$ cat config.mk
export PLATFORM = asap7
export DESIGN_NAME = uart_tx
export DESIGN_NICKNAME = d
export VERILOG_FILES = /design/src/rtl/uart_tx.sv
export SDC_FILE = /design/constraint.sdc
export NUM_CORES = 1
export LEC_CHECK = 0
export BUFFER_PORTS_ARGS = -buffer_cell BUFx2_ASAP7_75t_R
export CAP_MARGIN = 20
export CORE_MARGIN = 2
export CORE_UTILIZATION = 40
export CORNER = TC
export DETAILED_ROUTE_END_ITERATION = 8
export PLACE_DENSITY = 0.71
export SYNTH_ARGS = -nofsm -noshare
export SYNTH_HDL_FRONTEND = slang
export SYNTH_SLANG_ARGS = --single-unit
$ cat constraint.sdc
# times in ps, capacitances in fF
create_clock -name clk -period 452 [get_ports clk]
set_input_delay 22.6 -clock clk [delete_from_list [all_inputs] [get_ports clk]]
set_output_delay 22.6 -clock clk [all_outputs]
set_load 1 [all_outputs]
$ cat src/rtl/uart_tx.sv
// uart_tx: UART serializer; start bit, LSB-first data, optional parity and 1-2 stop bits, paced by s_tick
module uart_tx #(
  parameter int NB_DATA    = 8,
  parameter int S_TICK     = 16,
  parameter int NB_STOP    = 1,
  parameter int PARITY_EN  = 0,
  parameter int PARITY_ODD = 0
) (
  input  logic               clk,
  input  logic               reset,
  input  logic               s_tick,
  input  logic               tx_start,
  input  logic [NB_DATA-1:0] data_in,
  output logic               tx,
  output logic               tx_busy,
  output logic               tx_done_tick
);
  localparam int TW = $clog2(S_TICK);
  localparam int BC = NB_DATA > NB_STOP ? NB_DATA : NB_STOP;
  localparam int BW = BC > 1 ? $clog2(BC) : 1;
  localparam logic [2:0] IDLE   = 3'd0;
  localparam logic [2:0] START  = 3'd1;
  localparam logic [2:0] DATA   = 3'd2;
  localparam logic [2:0] PARITY = 3'd3;
  localparam logic [2:0] STOP   = 3'd4;
  logic [2:0]         state, state_n;
  logic [TW-1:0]      tick_cnt, tick_n;
  logic [BW-1:0]      bit_cnt, bit_n;
  logic [NB_DATA-1:0] shift_reg, shift_n;
  logic               par_bit, par_n, tx_n, bit_end, last_bit;
  always_comb begin
    bit_end  = state != IDLE && s_tick && tick_cnt == TW'(S_TICK - 1);
    last_bit = state == STOP ? bit_cnt == BW'(NB_STOP - 1) : bit_cnt == BW'(NB_DATA - 1);
    state_n  = state;
    tick_n   = tick_cnt;
    bit_n    = bit_cnt;
    shift_n  = shift_reg;
    par_n    = par_bit;
    if (state == IDLE && tx_start) begin
      state_n = START;
      tick_n  = '0;
      shift_n = data_in;
      par_n   = ^data_in ^ (PARITY_ODD != 0);
    end else if (state != IDLE && s_tick)
      tick_n = bit_end ? '0 : tick_cnt + 1'b1;
    if (bit_end)
      case (state)
        START: begin
          state_n = DATA;
          bit_n   = '0;
        end
        DATA: begin
          shift_n = shift_reg >> 1;
          bit_n   = last_bit ? '0 : bit_cnt + 1'b1;
          state_n = last_bit ? (PARITY_EN != 0 ? PARITY : STOP) : DATA;
        end
        PARITY: begin
          state_n = STOP;
          bit_n   = '0;
        end
        STOP: begin
          bit_n   = last_bit ? '0 : bit_cnt + 1'b1;
          state_n = last_bit ? IDLE : STOP;
        end
        default: state_n = IDLE;
      endcase
    // line value is registered from the next state so tx never glitches
    tx_n = state_n == START ? 1'b0 : state_n == DATA ? shift_n[0] : state_n == PARITY ? par_n : 1'b1;
  end
  always_ff @(posedge clk or negedge reset) begin
    if (!reset) begin
      state     <= IDLE;
      tick_cnt  <= '0;
      bit_cnt   <= '0;
      shift_reg <= '0;
      par_bit   <= 1'b0;
      tx        <= 1'b1;
      tx_busy   <= 1'b0;
    end else begin
      state     <= state_n;
      tick_cnt  <= tick_n;
      bit_cnt   <= bit_n;
      shift_reg <= shift_n;
      par_bit   <= par_n;
      tx        <= tx_n;
      tx_busy   <= state_n != IDLE;
    end
  end
  assign tx_done_tick = bit_end && state == STOP && last_bit;
endmodule

[Yosys cells after proc, flatten, opt, wreduce, memory -nomap -nowiden]
Index checks and enable logic that the tools add are counted.
Word-level totals
  word-level logic and storage cells: 51
  register bits after elaboration: 21
Cells by class
  equal/unequal tests: 9
  mux-type cells: 18
  $add $sub $neg: 2
  reductions and logical operators: 15
Operator list (count)
  2-to-1 mux 8 bit: 3
  2-to-1 mux 3 bit: 5
  equality test 3 x 2 -> 1 bit, second input constant: 4
  2-to-1 mux 4 bit: 3
  case mux 3 bit (4 select lines): 1
  parity 8 bit: 1
  equality test 3 x 1 -> 1 bit, second input constant: 2
  equality test 3 bit, second input constant: 2
  zero test 3 bit: 2
  case mux 3 bit (2 select lines): 1
  nonzero test 3 bit: 2
  logical AND 1 bit: 5
  2-to-1 mux 1 bit: 5
  adder 4 x 1 -> 4 bit, second input constant: 1
  equality test 4 bit, second input constant: 1
  nonzero test 2 bit: 2
  OR reduction 2 bit: 2
  adder 3 x 1 -> 3 bit, second input constant: 1
  AND reduction 2 bit: 1

[Logic depth before layout (Yosys ltp)]
Gate-level depths: netlist of the first run.
  depth after elaboration: 9
  depth in mapped cells: 7

[Worst setup path after synthesis of the first run]
Ideal clock, no wire load.
  path kind: reg-to-reg
  start point: register tick_cnt[1]
  end point: register bit_cnt[0]
  setup time: 19.0 ps
  clock period less this slack: 282.1 ps
  cell stages (with the launch flop): 7
  arrival: 263.1 ps
  path slack: 169.9 ps
  path through: DFFASRHQNx1 OR3x1 OR4x1 BUFx3 OR5x1 OAI21x1 AO31x2
On the way
  longest elaborated chain between the ends: 3
Ends and longest elaborated chain
  from (decl): RTL line 27  | logic [TW-1:0] tick_cnt, tick_n;
  from (signal assigned): RTL line 81  | tick_cnt <= tick_n;
  equality test 4 bit: RTL line 32  | bit_end = state != IDLE && s_tick && tick_cnt == TW'(S_TICK - 1);
  logical AND 1 bit: RTL line 32
  AND reduction 2 bit (no line)
  to (signal assigned): RTL line 82  | bit_cnt <= bit_n;
  to (decl): RTL line 28  | logic [BW-1:0] bit_cnt, bit_n;
No other way between the ends.
A chain may end at the register's enable or synchronous reset.

[Worst setup path after layout of the first run]
  start point: register state[0]
  end point: output port tx_done_tick
On the way
  longest elaborated chain between the ends: 5
  elaborated cells on any way between the ends: 7
Ends and longest elaborated chain
  from (decl): RTL line 26  | logic [2:0] state, state_n;
  from (signal assigned): RTL line 80  | state <= state_n;
  nonzero test 3 bit: RTL line 32
  logical AND 1 bit (2 in a row): RTL line 32
  logical AND 1 bit: RTL line 89  | assign tx_done_tick = bit_end && state == STOP && last_bit;
  logical AND 1 bit (*): RTL line 89
  to (decl): RTL line 16  | output logic tx_done_tick
Mark *: on every way between the ends. The rest lies on a longest branch, timed or not.

==> run_results.csv, run 1 <==
group,metric,value,unit
critical_path,r2r-start,"state[0]",
global_route,grt.total_usage,0.0390,
global_route,grt_pass1_wl,654,um
critical_path,r2r-end,"shift_reg[2]",
die,start_util,0.417,
min_path,hold_start,"data_in[7]",
critical_path,crit_type,"reg -> out",
cells_and_area,final_util,0.494,
sta,fin_skew,4.16,ps
die,dieHeight,11.3,um
yosys,ys_ff_latch,21,
detailed_routing,first_pass_iters,3,
die,dieArea,127,um2
place,dp_slack,121,ps
yosys,synthTopCellsByArea,"DFFASRHQNx1 38%, AO221x1 5.5%, AND3x1 5.4%, INVx1 5.0%, XNOR2x2 4.6%",
min_path,hold_class,"in -> reg",
die,io_pins,15,
cells_and_area,fill_cells,266,
sta,finalSetupViolCount,0,
cts,tritoncts,"done",
cts,clk_latency,48,ps
yosys,syn_inst,156,
cts,cts_buffers,3,
yosys,synth.distinct_cells,33,
die,rows,26,
detailed_routing,via_per_inst,6.08,
detailed_routing,dr_total_vias,1509,
critical_path,cp.buffers_inverters,1,
cts,cts_setup_buffers,0,
critical_path,slowest_stage,"DFFASRHQNx1",
cells_and_area,areaGrowthSynthToFinish,18.4,%
critical_path,r2r_cells,5,
place,hpwl,285,um
sta,finalHoldViolations,0,
place,gp_congestion,0.549,
pwr,p_leak,16.0,nW
yosys,syn_area_per_cell,0.135,um2
pwr,cellPowerDensity,10900,nW/um2
job,max_cap_viol_count,0,
min_path,hold_end,"shift_reg[7]",
yosys,synth_area,21.0,um2
die,fp.coreArea,50.4,um2
yosys,async_flop_share,1.00,
cells_and_area,num_antenna_cells,0,
sta,finalCriticalPeriod,349,ps
yosys,yosysWarnings,1,
critical_path,worstSetupPathDepth,6,
run_status,status,"finished clean",
die,die_w,11.3,um
pwr,ir_drop,2.12,mV
yosys,synth-seq-area-share,0.378,
pwr,p_total,0.272,mW
sta,relSlewSlack,0.634,
critical_path,cp_data_required_time,429,ps
cts,htreeDepth,1,
sta,timing.final.ws_setup,103,ps
critical_path,crit_family,"simple AND/OR/NAND/NOR gates",
critical_path,worstSetupStartpointType,"register",
global_route,grt_max_degree,21,
sta,max_freq,2.87,GHz
cells_and_area,regArea,7.96,um2
sta,fin_setup_tns,0,ps
global_route,grt-ovfl-total,0,
critical_path,crit_arrival,326,ps
critical_path,max_stage_delay,112,ps
cts,clockBufferDepth,2,
critical_path,timing.reg2reg.setup_slack,114,ps
place,io_buffers,14,
cts,root_buffer,"BUFx2",
detailed_routing,drc,0,
global_route,grt_pass1_vias,1467,
yosys,synthTopCellsByCount,"24 x INVx1, 21 x DFFASRHQNx1, 13 x AND3x1, 10 x NAND2x1",
yosys,synth.most_common_cell,"INVx1",
min_path,hold_depth,2,
cells_and_area,multi_input_comb_area,11.1,um2
yosys,synth_area_leader_cell,"DFFASRHQNx1",
cts,clock-sinks,21,
critical_path,cp_max_fo,15,
cells_and_area,largest_reg_flops,8,
detailed_routing,detail-route-antenna-nets,0,
critical_path,crit_chain,"NAND2x1 -> NOR2x1 -> AND4x1 -> AO21x1 -> AND3x1 -> BUFx2",
cts,clk_pin_slew,37,ps
detailed_routing,dr.first_iter.drc_count,21,
yosys,synth_top_area_share,0.378,
yosys,synth_ff_type,"DFFASRHQNx1",
sta,grt_setup_unrepaired,"no",
sta,timing.final.crit_share,0.772,
sta,drv_slew,0,
critical_path,end_kind,"primary output",
cells_and_area,layout-drive-gt1-share,0.311,
detailed_routing,drt_wl_total,383,um
cells_and_area,finalNetCount,209,
detailed_routing,wl_per_cell,1.54,um
sta,worstMarginPinSlew,117,ps
timing repair:
action,in CTS,in global routing
endpoints found under the hold margin,27,0
resized for setup,0,0
hold buffers,11,0
through the flow:
| stage | hold WS (ps) | cell area [um2] | instances |
|---|---|---|---|
| after global routing | 0.737 | 24.9 | 248 |
| after global placement | 40.0 | 23.7 | 233 |
| after floorplan | -4.07 | 21.9 | 176 |
| after CTS | 0.689 | 24.9 | 248 |
| final | 2.37 | 24.9 | 248 |
| after detailed placement | 40.4 | 23.7 | 233 |
how the worst max path moves through the flow:
stage | start | end | slack (ps)
finish | state[0] | tx_done_tick | 103
global route | state[0] | tx_done_tick | 88
CTS | state[0] | tx_done_tick | 104
detailed placement | state[0] | bit_cnt[0] | 121
global placement | state[0] | bit_cnt[0] | 121
floorplan | tick_cnt[1] | bit_cnt[0] | 170
per-layer routing:
metal | vias up | global-route usage | part of all wire | routed length [um]
M7 | - | 0 | 0 | 0
M6 | 0 | 0 | 0 | 0
M5 | 0 | 0.0148 | 0.042 | 16
M4 | 13 | 0.0119 | 0.089 | 34
M3 | 79 | 0.0733 | 0.47 | 181
M2 | 816 | 0.0898 | 0.39 | 150
M1 | 601 | - | - | -
kinds of logic (layout without fill, tap and decap cells):
family                    count (synthesis)  in the layout  synth area share
and+or+nand+nor                          55             55             0.245
AOI/OAI and AO/OA                        37             37             0.224
buffers and inverters                    34             54            0.0901
DFF                                      21             21             0.378
xor gates and xnor gates                  8              8            0.0610
other                                     1             21           0.00208
area by class of cell:
class                      instances  share of cell area
timing repair buffer              26              0.0767
sequential                        21               0.319
tie                               21              0.0369
clock buffer                       4              0.0170
inverter                          24              0.0421
tap                               52              0.0609
multi-input combinational        100               0.447
cells in the final DEF (no fill, tap or decap), types with 2 or more instances in the layout:
master       synthesis  routed
DFFASRHQNx1         21      21
XOR2x2               2       2
AND4x1               5       5
XNOR2x2              6       6
NOR2x1               5       5
INVx1               24      24
OR3x1                5       5
AND2x2               8       8
OA21x2               5       5
NAND2x1             10      10
AOI21x1              2       2
AO21x1               8       8
OA211x2              5       5
TIEHIx1              1      21
AO31x2               2       2
OAI21x1              2       2
OR4x1                3       3
AO221x1              8       8
AND3x1              13      13
BUFx2                6      28
report_power, final:
part	total, mW	internal [mW]	switching, mW
combinational	0.126	0.0667	0.0592
sequential	0.113	0.0872	0.0254
clock	0.0337	0.0161	0.0175
total	0.272	0.170	0.102
Note: power is estimated with default switching activity, not from simulation.
==> run 2: changes to the inputs <==
--- a/config.mk
+++ b/config.mk
@@ -5,13 +5,14 @@
 export SDC_FILE = /design/constraint.sdc
 export NUM_CORES = 1
 export LEC_CHECK = 0
+export ABC_AREA = 1
 export BUFFER_PORTS_ARGS = -buffer_cell BUFx2_ASAP7_75t_R
 export CAP_MARGIN = 20
 export CORE_MARGIN = 2
 export CORE_UTILIZATION = 40
 export CORNER = TC
 export DETAILED_ROUTE_END_ITERATION = 8
-export PLACE_DENSITY = 0.71
+export PLACE_DENSITY = 0.72
 export SYNTH_ARGS = -nofsm -noshare
 export SYNTH_HDL_FRONTEND = slang
 export SYNTH_SLANG_ARGS = --single-unit
==> constraint.sdc (replaced) <==
# times in ps, capacitances in fF
create_clock -name clk -period 365 [get_ports clk]
set_input_delay 18.25 -clock clk [delete_from_list [all_inputs] [get_ports clk]]
set_output_delay 18.25 -clock clk [all_outputs]
set_load 1 [all_outputs]
==> run 2 against run 1 <==
Net effect: wire length down 13%; clock power down 4%; first-iteration DRC count up 48%; via count down 16%.
==> run_results.csv, run 2 <==
group,metric,value,unit
run_status,status,"finished clean",
cells_and_area,largest_reg_flops,8,
yosys,ys_ff_latch,21,
min_path,hold_class,"in -> reg",
yosys,syn_area_per_cell,0.140,um2
cells_and_area,layout-drive-gt1-share,0.315,
die,io_pins,15,
yosys,synth_ff_type,"DFFASRHQNx1",
sta,hold-worst-slack,2.56,ps
detailed_routing,dr_total_vias,1275,
sta,grt_setup_unrepaired,"no",
global_route,grt-ovfl-total,0,
die,die_w,11.1,um
job,max_cap_viol_count,0,
global_route,grt_pass1_wl,555,um
detailed_routing,detail-route-antenna-nets,0,
sta,drv_slew,0,
detailed_routing,wl_per_cell,1.42,um
cts,clk_latency,48,ps
detailed_routing,first_pass_iters,4,
yosys,synth-seq-area-share,0.398,
pwr,p_total,0.365,mW
cts,clk_pin_slew,38,ps
critical_path,end_kind,"primary output",
cts,htreeDepth,1,
detailed_routing,via_per_inst,5.45,
critical_path,cp_max_fo,8,
cts,clockBufferDepth,2,
pwr,ir_drop,2.31,mV
sta,max_freq,3.23,GHz
detailed_routing,drt_wl_total,332,um
detailed_routing,drc,0,
sta,relSlewSlack,0.712,
sta,fin_setup_tns,0,ps
yosys,synth_area_leader_cell,"DFFASRHQNx1",
cells_and_area,fill_cells,240,
pwr,p_leak,14.9,nW
cts,clock-sinks,21,
cells_and_area,num_antenna_cells,0,
yosys,synthTopCellsByArea,"DFFASRHQNx1 40%, NOR2x1 9.2%, OAI21x1 8.2%, XOR2x2 5.6%, NAND2x1 5.3%",
die,fp.coreArea,47.0,um2
global_route,grt_pass1_vias,1227,
sta,finalSetupViolCount,0,
cells_and_area,final_area,23.6,um2
cts,cts_buffers,3,
die,dieHeight,11.1,um
cts,root_buffer,"BUFx2",
cells_and_area,final_common_cell,"BUFx2",
yosys,synth_top_area_share,0.398,
die,dieArea,123,um2
global_route,grt_max_degree,21,
cells_and_area,areaGrowthSynthToFinish,18.2,%
cells_and_area,stdcell_count,234,
place,io_buffers,14,
cells_and_area,final_cell_mix,"25 x BUFx2, 21 x NOR2x1, 21 x DFFASRHQNx1, 21 x TIEHIx1, 17 x INVx1",
critical_path,cp_data_required_time,347,ps
cts,tritoncts,"done",
yosys,yosysWarnings,1,
place,place_inst,223,
yosys,synthTopCellsByCount,"21 x DFFASRHQNx1, 21 x NOR2x1, 17 x INVx1, 14 x OAI21x1, 12 x NAND2x1",
global_route,grt.total_usage,0.0347,
die,start_util,0.425,
critical_path,crit_type,"reg -> out",
sta,finalHoldViolations,0,
yosys,synth.distinct_cells,28,
yosys,synth_area,20.0,um2
pwr,cellPowerDensity,15400,nW/um2
place,place_area,22.8,um2
cells_and_area,finalNetCount,197,
yosys,async_flop_share,1.00,
sta,worstMarginPinSlew,92.3,ps
critical_path,worstSetupStartpointType,"register",
yosys,syn_inst,143,
place,gp_congestion,0.561,
sta,finalCriticalPeriod,310,ps
critical_path,crit_arrival,292,ps
place,hpwl,265,um
sta,fin_skew,5.06,ps
sta,timing.final.crit_share,0.849,
detailed_routing,dr.first_iter.drc_count,31,
die,rows,25,
run 2: layout make-up:
type,count,area (um2),share of cell area
tie cells,21,0.919,0.0389
flip-flops and latches,21,7.96,0.337
multi-input cells,96,10.5,0.442
repair buffers,21,1.53,0.0648
well taps,50,1.46,0.0617
clock buffers,4,0.292,0.0123
inverters,21,1.02,0.0432
run 2: timing repair:
item / 4_1_cts / 5_1_grt
gates resized for setup: 0 / 0
hold buffers: 6 / 1
setup buffers: 0 / 0
hold endpoints to repair: 22 / 1
run 2: report_power, final:
| group | total [mW] | internal (mW) | switching, mW |
|---|---|---|---|
| Sequential | 0.155 | 0.117 | 0.0377 |
| Clock | 0.0322 | 0.0112 | 0.0210 |
| Combinational | 0.178 | 0.0779 | 0.0999 |
| Total | 0.365 | 0.206 | 0.159 |
run 2: per-layer routing:
metal / up-vias / track usage / wire length, um
M2: 705 / 0.0688 / 127
M3: 48 / 0.0708 / 163
M7: - / 0 / 0
M1: 512 / - / -
M4: 10 / 0.0150 / 26
M6: 0 / 0 / 0
M5: 0 / 0.0141 / 14
run 2: path summary, 6_finish.rpt:
path,cells past startpoint,slack (ps),to,startpoint
min in group asynchronous,5,15,tx,reset
min,4,3,shift_reg[4],data_in[4]
min reg2reg,1,54,shift_reg[4],shift_reg[4]
max in group asynchronous,5,297,shift_reg[5],reset
max reg2reg,8,55,tx,state[0]
max,5,55,tx_done_tick,state[0]
run 2: logic make-up after synthesis:
family	after synthesis	share of synthesized area
buf+inv	25	0.0766
xor+xnor	8	0.0642
compound gates	34	0.190
other cells	1	0.00219
simple gates	54	0.269
flops	21	0.398
run 2: metrics by stage:
| step | setup WS, ps | utilization |
|---|---|---|
| 6_report | 55.2 | 0.503 |
| 5_1_grt | 41.6 | 0.503 |
| 4_1_cts | 51.6 | 0.501 |
| 3_5_place_dp | 54.9 | 0.486 |
| 3_3_place_gp | 61.4 | 0.486 |
| 2_1_floorplan | 95.2 | - |
run 2: worst max-delay path, cell delays in order, from the launching register on:
cell and delay, ps:
DFFASRHQNx1 96, NAND2x2 32, OAI21x1 28, NOR2x2 34, AND3x1 32, BUFx2 19
==> run 3: changes to the inputs <==
--- a/config.mk
+++ b/config.mk
@@ -5,14 +5,14 @@
 export SDC_FILE = /design/constraint.sdc
 export NUM_CORES = 1
 export LEC_CHECK = 0
-export ABC_AREA = 1
+export ABC_AREA = 0
 export BUFFER_PORTS_ARGS = -buffer_cell BUFx2_ASAP7_75t_R
 export CAP_MARGIN = 20
 export CORE_MARGIN = 2
 export CORE_UTILIZATION = 40
 export CORNER = TC
 export DETAILED_ROUTE_END_ITERATION = 8
-export PLACE_DENSITY = 0.72
+export PLACE_DENSITY = 0.71
 export SYNTH_ARGS = -nofsm -noshare
 export SYNTH_HDL_FRONTEND = slang
 export SYNTH_SLANG_ARGS = --single-unit
==> constraint.sdc (replaced) <==
# times in ps, capacitances in fF
create_clock -name clk -period 310 [get_ports clk]
set_input_delay 15.5 -clock clk [delete_from_list [all_inputs] [get_ports clk]]
set_output_delay 15.5 -clock clk [all_outputs]
set_load 1 [all_outputs]
==> run 3 against run 2 <==
Net effect: register-to-register slack worse by 33 ps; count of clock-buffer cells in the layout unchanged; largest power group unchanged; highest routed layer unchanged; first-iteration DRC count up 32%; via count up 23%; flip-flop and latch count unchanged; critical path depth up 2; cell count up 12%; non-clock buffer count up 18.
==> run_results.csv, run 3 (synthesized netlist as in run 1, its figures left out) <==
group,metric,value,unit
run_status,status,"finished clean",
sta,worstMarginPinSlew,101,ps
cells_and_area,stdcell_count,261,
pwr,ir_drop,2.76,mV
cts,tritoncts,"done",
global_route,use_m3,0.0762,
die,io_pins,15,
place,io_buffers,14,
detailed_routing,drc,0,
critical_path,cp_data_required_time,295,ps
place,place_inst,241,
critical_path,worstSetupStartpointType,"register",
pwr,p_leak,18.2,nW
pwr,cellPowerDensity,15900,nW/um2
die,dieArea,127,um2
cts,clockBufferDepth,2,
global_route,grt-ovfl-total,0,
global_route,grt_pass1_vias,1441,
sta,finalCriticalPeriod,297,ps
sta,max_freq,3.36,GHz
cells_and_area,num_antenna_cells,0,
critical_path,crit_type,"reg -> out",
sta,fin_setup_tns,0,ps
cells_and_area,fill_cells,264,
cts,clk_pin_slew,39,ps
detailed_routing,wl_per_cell,1.49,um
sta,drv_slew,0,
critical_path,end_kind,"primary output",
cells_and_area,regArea,7.96,um2
cells_and_area,final_cell_mix,"30 x BUFx2, 24 x INVx1, 21 x DFFASRHQNx1, 21 x TIEHIx1, 13 x AND3x1",
detailed_routing,drt_wl_total,388,um
cts,htreeDepth,1,
job,max_cap_viol_count,0,
cells_and_area,largest_reg_flops,8,
cts,clk_latency,49,ps
global_route,grt_pass1_wl,650,um
cells_and_area,final_area,26.2,um2
die,die_w,11.3,um
critical_path,r2r-start,"state[0]",
die,rows,26,
cells_and_area,areaGrowthSynthToFinish,24.3,%
global_route,grt_max_degree,21,
min_path,hold_start,"data_in[2]",
cells_and_area,layout-drive-gt1-share,0.359,
critical_path,cp-startpoint,"state[0]",
critical_path,crit_chain,"BUFx6f -> NAND2x1 -> NOR2x1 -> AND4x1 -> AO21x1 -> AND3x1 -> BUFx2",
detailed_routing,detail-route-antenna-nets,0,
die,fp.coreArea,50.4,um2
global_route,grt.total_usage,0.0390,
place,dp_slack,34.2,ps
global_route,busiest_layer,"M2",
critical_path,slowest_stage,"DFFASRHQNx1",
cts,root_buffer,"BUFx2",
sta,timing.final.ws_setup,12.8,ps
global_route,m4_usage,0.0141,
sta,finalHoldViolations,0,
place,gp_congestion,0.537,
global_route,gr-usage-m2,0.0864,
min_path,hold_class,"in -> reg",
sta,timing.final.crit_share,0.959,
detailed_routing,dr.first_iter.drc_count,41,
detailed_routing,via_per_inst,5.99,
sta,finalSetupViolCount,0,
cells_and_area,finalNetCount,222,
cts,cts_buffers,3,
critical_path,crit_arrival,282,ps
detailed_routing,first_pass_iters,2,
die,start_util,0.417,
critical_path,cp_max_fo,13,
pwr,p_total,0.416,mW
place,place_area,24.4,um2
cells_and_area,multi_input_comb_area,11.2,um2
sta,relSlewSlack,0.685,
cells_and_area,final_common_cell,"BUFx2",
sta,grt_setup_unrepaired,"no",
place,hpwl,285,um
critical_path,max_stage_delay,71,ps
die,dieHeight,11.3,um
sta,fin_skew,4.67,ps
detailed_routing,dr_total_vias,1563,
cts,clock-sinks,21,
run 3: cell count changes in the layout (fill, tap and decap cells not counted), moves of 5 or more:
cell and change:
BUFx2 +5, XOR2x2 -5, INVx1 +7, OAI21x1 -12, BUFx3 +10, AO21x1 +5, AO221x1 +8, AND3x1 +8
XNOR2x2 +5, NOR2x1 -16
run 3: critical path: cells and delay by family (launching register included):
kind	cells	cell delay, ps
AOI/OAI and AO/OA	1	16
buffers and inverters	2	47
DFF	1	71
and+or+nand+nor	4	94
run 3: final timing paths:
kind | end | slack (ps) | depth (start not counted)
setup / recovery | tx_done_tick | 13 | 7
hold / removal | shift_reg[2] | 3 | 3
setup reg to reg | bit_cnt[0] | 22 | 6
hold reg to reg | shift_reg[6] | 72 | 2
max in group asynchronous | tick_cnt[3] | 247 | 5
min in group asynchronous | tx | 10 | 5
run 3: stage by stage:
stage	hold WS, ps	utilization
4_1_cts	1.99	0.516
2_1_floorplan	-11.2	-
3_5_place_dp	33.7	0.484
6_report	2.51	0.519
3_3_place_gp	33.6	0.484
5_1_grt	1.62	0.519
run 3: layout make-up:
| type | instances | area share |
|---|---|---|
| Multi-Input combinational cell | 100 | 0.426 |
| Tap cell | 52 | 0.0580 |
| Inverter | 24 | 0.0401 |
| Timing Repair Buffer | 39 | 0.120 |
| Clock buffer | 4 | 0.0162 |
| Tie cell | 21 | 0.0351 |
| Sequential cell | 21 | 0.304 |
run 3: report_power, final:
group | internal (mW) | switching [mW] | total [mW]
clock | 0.0235 | 0.0260 | 0.0496
combinational | 0.113 | 0.100 | 0.213
sequential | 0.127 | 0.0265 | 0.154
total | 0.263 | 0.153 | 0.416
run 3: what timing repair did:
| item | 4_1_cts | 5_1_grt |
|---|---|---|
| resized for setup | 0 | 4 |
| hold buffers | 13 | 0 |
| endpoints found under the hold margin | 29 | 0 |
| setup buffers | 3 | 0 |
| setup endpoints to repair | 1 | 1 |
run 3: metal layers:
| layer | routed length [um] | part of all wire |
|---|---|---|
| M2 | 154 | 0.40 |
| M6 | 0 | 0 |
| M3 | 181 | 0.47 |
| M7 | 0 | 0 |
| M5 | 15 | 0.039 |
| M4 | 36 | 0.093 |
